File: src/rtl/j1_mem_arbiter.sv
// J1 data-port arbiter: CPU owns the RAM port, host steals a cycle
// after a bounded wait or halts the CPU for bulk access.
module j1_mem_arbiter #(
  parameter int AW       = 13,
  parameter int DW       = 16,
  parameter int MAX_WAIT = 8
) (
  input  logic          clk,
  input  logic          resetq,
  input  logic          cpu_rd,
  input  logic          cpu_wr,
  input  logic [AW-1:0] cpu_addr,
  input  logic [DW-1:0] cpu_wdata,
  output logic          cpu_hold,
  output logic [DW-1:0] cpu_rdata,
  input  logic          host_req,
  input  logic          host_we,
  input  logic [AW-1:0] host_addr,
  input  logic [DW-1:0] host_wdata,
  input  logic          host_halt,
  output logic          host_gnt,
  output logic          host_rvalid,
  output logic [DW-1:0] host_rdata,
  output logic          halted,
  output logic [AW-1:0] mem_addr,
  output logic          mem_we,
  output logic [DW-1:0] mem_wdata,
  input  logic [DW-1:0] mem_rdata
);

  typedef enum logic {
    RUN,
    HALT
  } state_t;

  localparam logic [7:0] LAST = 8'(MAX_WAIT - 1);

  state_t        state;
  logic [7:0]    wait_cnt;
  logic [DW-1:0] rdata_q;
  logic          cpu_act;
  logic          steal;

  assign cpu_act = cpu_rd | cpu_wr;
  assign steal   = (wait_cnt == LAST);
  assign halted  = (state == HALT);

  always_comb begin
    host_gnt = 1'b0;
    cpu_hold = 1'b0;
    unique case (1'b1)
      halted: begin
        host_gnt = host_req;
        cpu_hold = 1'b1;
      end
      default: begin
        host_gnt = host_req & (~cpu_act | steal);
        cpu_hold = host_gnt & cpu_act;
      end
    endcase
  end

  // CPU ports are the idle default; a held CPU never writes
  assign mem_addr  = host_gnt ? host_addr  : cpu_addr;
  assign mem_wdata = host_gnt ? host_wdata : cpu_wdata;
  assign mem_we    = host_gnt ? host_we    : (cpu_wr & ~cpu_hold);

  assign cpu_rdata  = mem_rdata;
  assign host_rdata = host_rvalid ? mem_rdata : rdata_q;

  always_ff @(posedge clk or negedge resetq) begin
    if (!resetq) begin
      state       <= RUN;
      wait_cnt    <= '0;
      host_rvalid <= 1'b0;
      rdata_q     <= '0;
    end else begin
      state <= host_halt ? HALT : RUN;
      if (!host_req || host_gnt)
        wait_cnt <= '0;
      else if (wait_cnt != LAST)
        wait_cnt <= wait_cnt + 8'd1;
      host_rvalid <= host_gnt & ~host_we;
      // keep the last host read word visible after the pulse
      if (host_rvalid)
        rdata_q <= mem_rdata;
    end
  end

endmodule

File: config.mk
export PLATFORM = ihp-sg13g2
export DESIGN_NAME = j1_mem_arbiter
export DESIGN_NICKNAME = d
export VERILOG_FILES = /design/src/rtl/j1_mem_arbiter.sv
export SDC_FILE = /design/constraint.sdc
export NUM_CORES = 1
export LEC_CHECK = 0
export ABC_AREA = 1
export BUFFER_PORTS_ARGS = -buffer_cell sg13g2_buf_1
export CORE_MARGIN = 20
export CORE_UTILIZATION = 45
export CTS_BUF_LIST = sg13g2_buf_8 sg13g2_buf_16
export DETAILED_ROUTE_END_ITERATION = 16
export MAX_ROUTING_LAYER = Metal4
export PLACE_DENSITY_LB_ADDON = 0.1
export SLEW_MARGIN = 15
export SYNTH_ARGS = -nofsm -noshare
export SYNTH_HDL_FRONTEND = slang
export SYNTH_SLANG_ARGS = --single-unit
File: constraint.sdc
create_clock -name clk -period 3.3 [get_ports clk]
set_input_delay 0.825 -clock clk [delete_from_list [all_inputs] [get_ports clk]]
set_output_delay 0.825 -clock clk [all_outputs]
set_load 0.01 [all_outputs]
# After elaboration in Yosys (flattened, before gate mapping)
# Cells that the tools add are included.
[totals]
register_bits = 26
in_bits = 81
out_inout_bits = 66
word_cells = 28
[op_classes]
n_addsub = 1
eq_ne = 2
n_mux = 9
n_bitwise = 9
n_reduce_logical = 3
[ops]
columns = ["op", "count"]
rows = [
  ["16-bit 2-to-1 mux", 2],
  ["8-bit 2-to-1 mux", 2],
  ["13-bit 2-to-1 mux", 1],
  ["8-bit by 1-bit adder with 8-bit output, second input constant", 1],
  ["8-bit by 3-bit == test with 1-bit output, second input constant", 1],
  ["8-bit by 3-bit inequality test with 1-bit output, second input constant", 1],
  ["1-bit bitwise AND", 4],
  ["1-bit 2-to-1 mux", 4],
  ["1-bit inverter", 3],
  ["1-bit bitwise OR", 2],
  ["2-bit nonzero test", 1],
  ["1-bit zero test", 1],
  ["1-bit logical OR", 1],
]

# Longest topological paths before layout
# Gate-level depths: netlist of run 1.
[depth]
word_depth = 9
ltp_mapped = 10
depth_no_buf = 8

# Least setup slack after synthesis of run 1
# No wires, ideal clock.
[synth_timing]
path_type = "input to output"
startpoint = "input port cpu_rd"
endpoint = "output port mem_addr[0]"
t_arrival_ps = 1333
required_time_ps = 2475
path_slack_ps = 1142
stages = 8
n_path_buf = 2
cell_sequence = "inv_1 a21oi_1 nand2_2 nand2_2 buf_8 buf_8 nand2_1 o21ai_1"
[synth_between]
elab_chain_len = 6
[synth_lines]
columns = ["element", "line_no", "rtl"]
rows = [
  ["from (decl)", "10", "input logic cpu_rd,"],
  ["1-bit bitwise OR", "44", "assign cpu_act = cpu_rd | cpu_wr;"],
  ["1-bit inverter", "57", "host_gnt = host_req & (~cpu_act | steal);"],
  ["1-bit bitwise OR", "57", ""],
  ["1-bit bitwise AND", "57", ""],
  ["1-bit 2-to-1 mux", "51", "unique case (1'b1)"],
  ["13-bit 2-to-1 mux", "64", "assign mem_addr = host_gnt ? host_addr : cpu_addr;"],
  ["to (decl)", "25", "output logic [AW-1:0] mem_addr,"],
]
# No other way between the ends.

# Worst setup path in the final report of run 1
[layout_timing]
startpoint = "input port cpu_wr"
endpoint = "output port mem_addr[4]"
[layout_between]
elab_chain_len = 6
[layout_lines]
columns = ["element", "line_no", "rtl"]
rows = [
  ["from (decl)", "11", "input logic cpu_wr,"],
  ["1-bit bitwise OR", "44", ""],
  ["1-bit inverter", "57", ""],
  ["1-bit bitwise OR", "57", ""],
  ["1-bit bitwise AND", "57", ""],
  ["1-bit 2-to-1 mux", "51", ""],
  ["13-bit 2-to-1 mux", "64", ""],
]
# No other way between the ends.

==> results of run 1 <==
## power by group through the flow
stage / Clock (uW) / Combinational [uW] / Sequential (uW)
final: 185 / 153 / 478
after global routing: 200 / 172 / 481
after CTS: 190 / 157 / 479
after detailed placement: 0 / 157 / 481
after global placement: 0 / 155 / 482
after floorplan: 0 / 94.9 / 480
## through the flow
stage,area (um^2),util
floorplan,2990,-
global placement,3780,0.616
detailed placement,3780,0.616
CTS,3910,0.637
global route,3910,0.637
finish,3910,0.637
## final cells by class
class	instances	area (um^2)	share of cell area
Multi-Input combinational cell	112	1100	0.281
Timing Repair Buffer	161	1170	0.300
Clock inverter	2	10.9	0.00279
Inverter	43	234	0.0599
Clock buffer	5	118	0.0302
Sequential cell	26	1270	0.326
## cells by family after synthesis
kind of cell    after synthesis  share of synthesized area
buf+inv                      68                      0.206
simple gates                 61                      0.163
flops                        26                      0.426
compound gates               34                      0.103
mux                          16                     0.0971
xor+xnor                      1                    0.00485
## layer usage
metal	up-vias	global-route usage	wire length, um
Metal5	-	-	0
Metal4	0	0	61
Metal3	12	0.128	3800
Metal2	650	0.173	4070
Metal1	921	-	-
## flip-flops by register name (all words and copies together) (netlist names)
name         count
rdata_q         16
host_rvalid      1
wait_cnt         8
halted           1
## worst max-delay path by stage
| stage | startpoint | to | slack [ns] | depth (start not counted) |
|---|---|---|---|---|
| 2_1_floorplan | cpu_rd | mem_addr[0] | 1.14 | 8 |
| 3_3_place_gp | cpu_wr | mem_addr[2] | 0.65 | 11 |
| 3_5_place_dp | cpu_wr | mem_addr[4] | 0.60 | 11 |
| 4_1_cts | cpu_wr | mem_addr[4] | 0.59 | 11 |
| 5_1_grt | cpu_wr | mem_addr[4] | 0.47 | 11 |
| 6_report | cpu_wr | mem_addr[4] | 0.60 | 11 |
## placed cells by master, fill, tap and decap left out, drive strengths merged
cell / count
buf: 166
inv: 45
nand2: 41
o21ai: 30
dfrbpq: 26
mux2: 16
nor2: 9
nand3: 4
a21oi: 4
nor3: 4
nand2b: 1
xnor2: 1
nand4: 1
nor2b: 1
## worst reg2reg max path: stages (launching register included)
cell and delay, ns:
dfrbpq_1 0.21, nand3_1 0.20, nor2_2 0.13, nand2_2 0.06, nand2_2 0.04, nand2_2 0.09, buf_2 0.13, nor2_1 0.06
==> results.cfg, run 1 <==
[outcome]
status = finished, final reports clean

[floorplanning]
well_tap_count = 0
core_area_um2 = 6130
chipHeight_um = 122
placement_rows = 20
ios = 147
fp.dieW_um = 122
die_area_um2 = 14800
initial_core_util = 0.488

[worst_setup_path]
r2r_end = host_rvalid
cp_max_fo = 8
r2r-start = wait_cnt[0]
critical_path_buf_inv_count = 6
r2r_cells = 7
cp.arrival_ns = 1.88
rrSetupSlack_ns = 2.27
slowest_stage = buf_1
required_ns = 2.47
worst_setup_path_start_kind = primary input
crit_path_end_kind = primary output
slowest_delay_ns = 0.17
crit_chain = buf_1 -> inv_1 -> a21oi_1 -> nand2_2 -> nand2_2 -> buf_1 -> buf_1 -> buf_1 -> nand2_1 -> o21ai_1 -> buf_1
cp_top_family = buffers and inverters
critical_path_class = primary input to primary output
crit_top_cell = buf_1

[power_and_ir_drop]
p_switching_uw = 162
power_frac_clock = 0.227
comb_power_share = 0.187
total_power_uw = 816
seq_power_share = 0.586
cellInternalPower_uw = 654
max-vdd-ir-drop_mv = 2.47
power_density_nw_per_um2 = 209
p_leak_uw = 0.154
p_sw_frac = 0.198

[grt]
antenna_found_initial = 0
grt_max_degree = 9
track_usage = 0.103
grt_remaining_overflow = 0
grt_pass1_vias = 1676
grt_first_pass_wirelength_mm = 11.4

[synth]
synthTopCellsByArea = dfrbpq_1 (43%), mux2_1 (9.7%), nand2_1 (9.2%)
ys_warn_count = 1
synth_ff_type = dfrbpq_1
yosys.area.top_type = dfrbpq_1
yosysTopAreaCellShare = 0.426
avgSynthCellArea_um2 = 14.5
seq_area_frac_synth = 0.426
netlist-cell-type-count = 19
yosysMostFrequentCell = inv_1
syn_nets = 287
ys_top_cells_by_count = inv_1 (43), nand2_1 (38), o21ai_1 (30)
ys_ff_latch = 26
syn_inst = 206
synth_area_um2 = 2990

[finish]
layout-drive-gt1-share = 0.0344
num-nets-final = 430
area_delta_synth_final_pct = 30.7
instances_no_fill = 349
diodes = 0
fillers = 364

[drt]
firstDrtPassIters = 4
wl_per_cell_um = 22.7
wl_mm = 7.93
ant_nets = 0
vias_per_cell = 4.54
drtIter0Drc = 38
route.detailed.drc = 0
via_count = 1583

[cts]
cts_tree = built
ctsLongestPathBuffers = 2
cts_resized = 0
cts_sinks = 26
clk_pin_slew_worst_paths_ns = 0.03
cts_hold_buf = 0
clock_latency_ns = 0.14
cts_buffers = 5
clock-root-buffer = buf_8
htree_levels = 2
post-cts-setup-buffers = 0

[place]
pre_cts_slack_ns = 0.597
dp_hpwl_mm = 7.18
gp_congestion = 0.804
place_inst = 342
port_buffers = 146

[timing]
min_period_over_period = 0.819
tns_ns = 0
rsz0062_at_grt = no
timing.hold.ws_ns = 0.295
setup_viol = 0
maxSlewViolCount = 0
worst_clock_skew_ns = 0.00134
min_period_ns = 2.70
hold_viol = 0
max_freq_ghz = 0.370
tightestPinTransition_ns = 0.217
fin_ws_ns = 0.598
max_slew_margin = 0.914
drv_fanout = 0

[job]
cap_violations = 0

[hold_path]
holdPathStages = 1
min_to = wait_cnt[0]
hp-class = register to register
hp-start = wait_cnt[0]
(Power assumes the default switching activity.)
==> run 2, diff against run 1 <==
- ABC_AREA: 1 -> 0
- CORE_UTILIZATION: 45 -> 36
- clock period: 3.3 -> 2.4 ns (I/O delays scaled with it)
==> run 2 against run 1 <==
Compared with the run above:
- sequential power is 37% higher
- routed wire length is 4.2% lower
- first-iteration DRC count is 63% higher
- sequential share of layout area is 1.5 points higher
- synthesized area is 10% lower
==> results.cfg, run 2 <==
[outcome]
status = finished, final reports clean

[place]
dp_hpwl_mm = 6.83
place_inst = 265
port_buffers = 146
gp_congestion = 0.773

[cts]
clock-root-buffer = buf_8
cts_sinks = 26
cts_buffers = 5
cts_hold_buf = 0
cts_tree = built
htree_levels = 2
cts_resized = 0
post-cts-setup-buffers = 0
clock_latency_ns = 0.14
clk_pin_slew_worst_paths_ns = 0.03
ctsLongestPathBuffers = 2

[worst_setup_path]
crit_path_end_kind = primary output
cp_max_fo = 8
slowest_delay_ns = 0.29
crit_top_cell = buf_1
r2r_end = host_rvalid
critical_path_buf_inv_count = 2
critical_path_class = register to primary output
slowest_stage = or4_1
required_ns = 1.80
crit_chain = nand3_1 -> or4_1 -> a21oi_2 -> buf_1 -> mux2_1 -> buf_1
rrSetupSlack_ns = 1.34
cp_top_family = simple AND/OR/NAND/NOR gates
cp.arrival_ns = 1.51
r2r_cells = 4
r2r-start = wait_cnt[0]
worst_setup_path_start_kind = register

[power_and_ir_drop]
seq_power_share = 0.583
power_frac_clock = 0.227
p_sw_frac = 0.189
p_leak_uw = 0.232
max-vdd-ir-drop_mv = 2.78
p_switching_uw = 213
power_density_nw_per_um2 = 302
cellInternalPower_uw = 914
comb_power_share = 0.190

[synth]
syn_inst = 132
yosys.area.top_type = dfrbpq_1
synth_ff_type = dfrbpq_1
ys_ff_latch = 26
yosysMostFrequentCell = mux2_1
syn_nets = 213
ys_top_cells_by_count = mux2_1 (44), dfrbpq_1 (26), buf_1 (19)
avgSynthCellArea_um2 = 20.4
ys_warn_count = 1
seq_area_frac_synth = 0.473
netlist-cell-type-count = 22
synth_area_um2 = 2690
yosysTopAreaCellShare = 0.473
synthTopCellsByArea = dfrbpq_1 (47%), mux2_1 (30%), buf_1 (5.1%)

[drt]
vias_per_cell = 4.88
wl_per_cell_um = 27.9
route.detailed.drc = 0
wl_mm = 7.60
firstDrtPassIters = 4
via_count = 1327
drtIter0Drc = 62
ant_nets = 0

[timing]
drv_fanout = 0
min_period_ns = 2.11
maxSlewViolCount = 0
worst_clock_skew_ns = 0.00170
tns_ns = 0
min_period_over_period = 0.881
hold_viol = 0
max_slew_margin = 0.874
setup_viol = 0
max_freq_ghz = 0.473
tightestPinTransition_ns = 0.316
rsz0062_at_grt = no

[finish]
num-nets-final = 353
multi_input_area_um2 = 1170
reg_top3 = rdata_q (16), wait_cnt (8)
diodes = 0
largest_reg_flops = 16
area_delta_synth_final_pct = 38.7
mostFrequentLayoutCells = buf_1 (154), mux2_1 (44), dfrbpq_1 (26)
instances_no_fill = 272
largest_register = rdata_q
register_area_um2 = 1270
mostFrequentLayoutCell = buf_1
fillers = 418
layout-drive-gt1-share = 0.0331

[grt]
grt_remaining_overflow = 0
track_usage = 0.0886
grt_max_degree = 9
antenna_found_initial = 0
grt_first_pass_wirelength_mm = 10.8
grt_pass1_vias = 1454

[floorplanning]
chipHeight_um = 126
placement_rows = 22
die_area_um2 = 16000
initial_core_util = 0.377
ios = 147
core_area_um2 = 7150
well_tap_count = 0
fp.dieW_um = 126

[hold_path]
holdPathStages = 1
hp-class = register to register
hp-start = rdata_q[2]
min_to = rdata_q[2]

[job]
cap_violations = 0
-- run 2: cell count changes in the layout (fill, tap and decap cells not counted), moves of 2 or more --
cell     change
inv_1       -39
nand3_1      -2
buf_1        -5
nand2_1     -35
o21ai_1     -26
nor3_1       -3
xor2_1       +5
mux2_1      +28
a21oi_1      -3
nand2_2      -3
-- run 2: cell families (layout without fill, tap and decap cells) --
kind of cell / Yosys count / in the layout / share of synthesized area
AO/OA/AOI/OAI: 6 / 6 / 0.0223
AND/OR/NAND/NOR: 21 / 21 / 0.0715
multiplexers: 45 / 45 / 0.304
XOR/XNOR: 7 / 7 / 0.0378
flip-flops: 26 / 26 / 0.473
buffers and inverters: 27 / 167 / 0.0910
-- run 2: metrics by stage --
stage / total power (uW) / setup WS (ns) / instance area, um^2 / utilization / hold slack [ns]
3_5_place_dp: 881 / 0.314 / 3600 / 0.504 / 0.307
3_3_place_gp: 879 / 0.340 / 3600 / 0.504 / 0.307
6_report: 1130 / 0.286 / 3730 / 0.522 / 0.316
4_1_cts: 1140 / 0.266 / 3730 / 0.522 / 0.316
2_1_floorplan: 780 / 0.642 / 2690 / - / 0.281
5_1_grt: 1170 / 0.164 / 3730 / 0.522 / 0.325
-- run 2: area by class of cell --
| cell class | instances | share of cell area |
|---|---|---|
| Clock buffer | 5 | 0.0316 |
| Timing Repair Buffer | 156 | 0.304 |
| Clock inverter | 2 | 0.00292 |
| Inverter | 4 | 0.00583 |
| Multi-Input combinational cell | 79 | 0.314 |
| Sequential cell | 26 | 0.341 |
-- run 2: worst reg2reg max path, stage delays in order (launching register included) --
cell and delay, ns:
dfrbpq_1 0.22, nand3_1 0.14, or4_1 0.29, a21oi_2 0.16, nor2b_1 0.12
-- run 2: per-layer routing --
| metal | global-route usage | vias to the layer above | wire [um] |
|---|---|---|---|
| Metal5 | - | - | 0 |
| Metal2 | 0.163 | 580 | 4320 |
| Metal3 | 0.0992 | 6 | 3260 |
| Metal1 | - | 741 | - |
| Metal4 | 0 | 0 | 14 |
-- run 2: how the worst max path moves through the flow --
stage,from,to,slack [ns],cells after the start
2_1_floorplan,cpu_wr,mem_wdata[10],0.64,5
3_3_place_gp,cpu_wr,mem_wdata[14],0.34,7
4_1_cts,wait_cnt[0],mem_wdata[11],0.27,6
5_1_grt,wait_cnt[0],mem_wdata[11],0.16,6
3_5_place_dp,cpu_wr,mem_wdata[12],0.31,7
6_report,wait_cnt[0],mem_wdata[11],0.29,6
-- run 2: power by group through the flow --
| stage | sequential, uW | clock [uW] | combinational, uW |
|---|---|---|---|
| after floorplan | 660 | 0 | 120 |
| after global placement | 662 | 0 | 218 |
| after detailed placement | 662 | 0 | 218 |
| after CTS | 657 | 262 | 220 |
| after global routing | 660 | 278 | 235 |
| final | 657 | 256 | 214 |
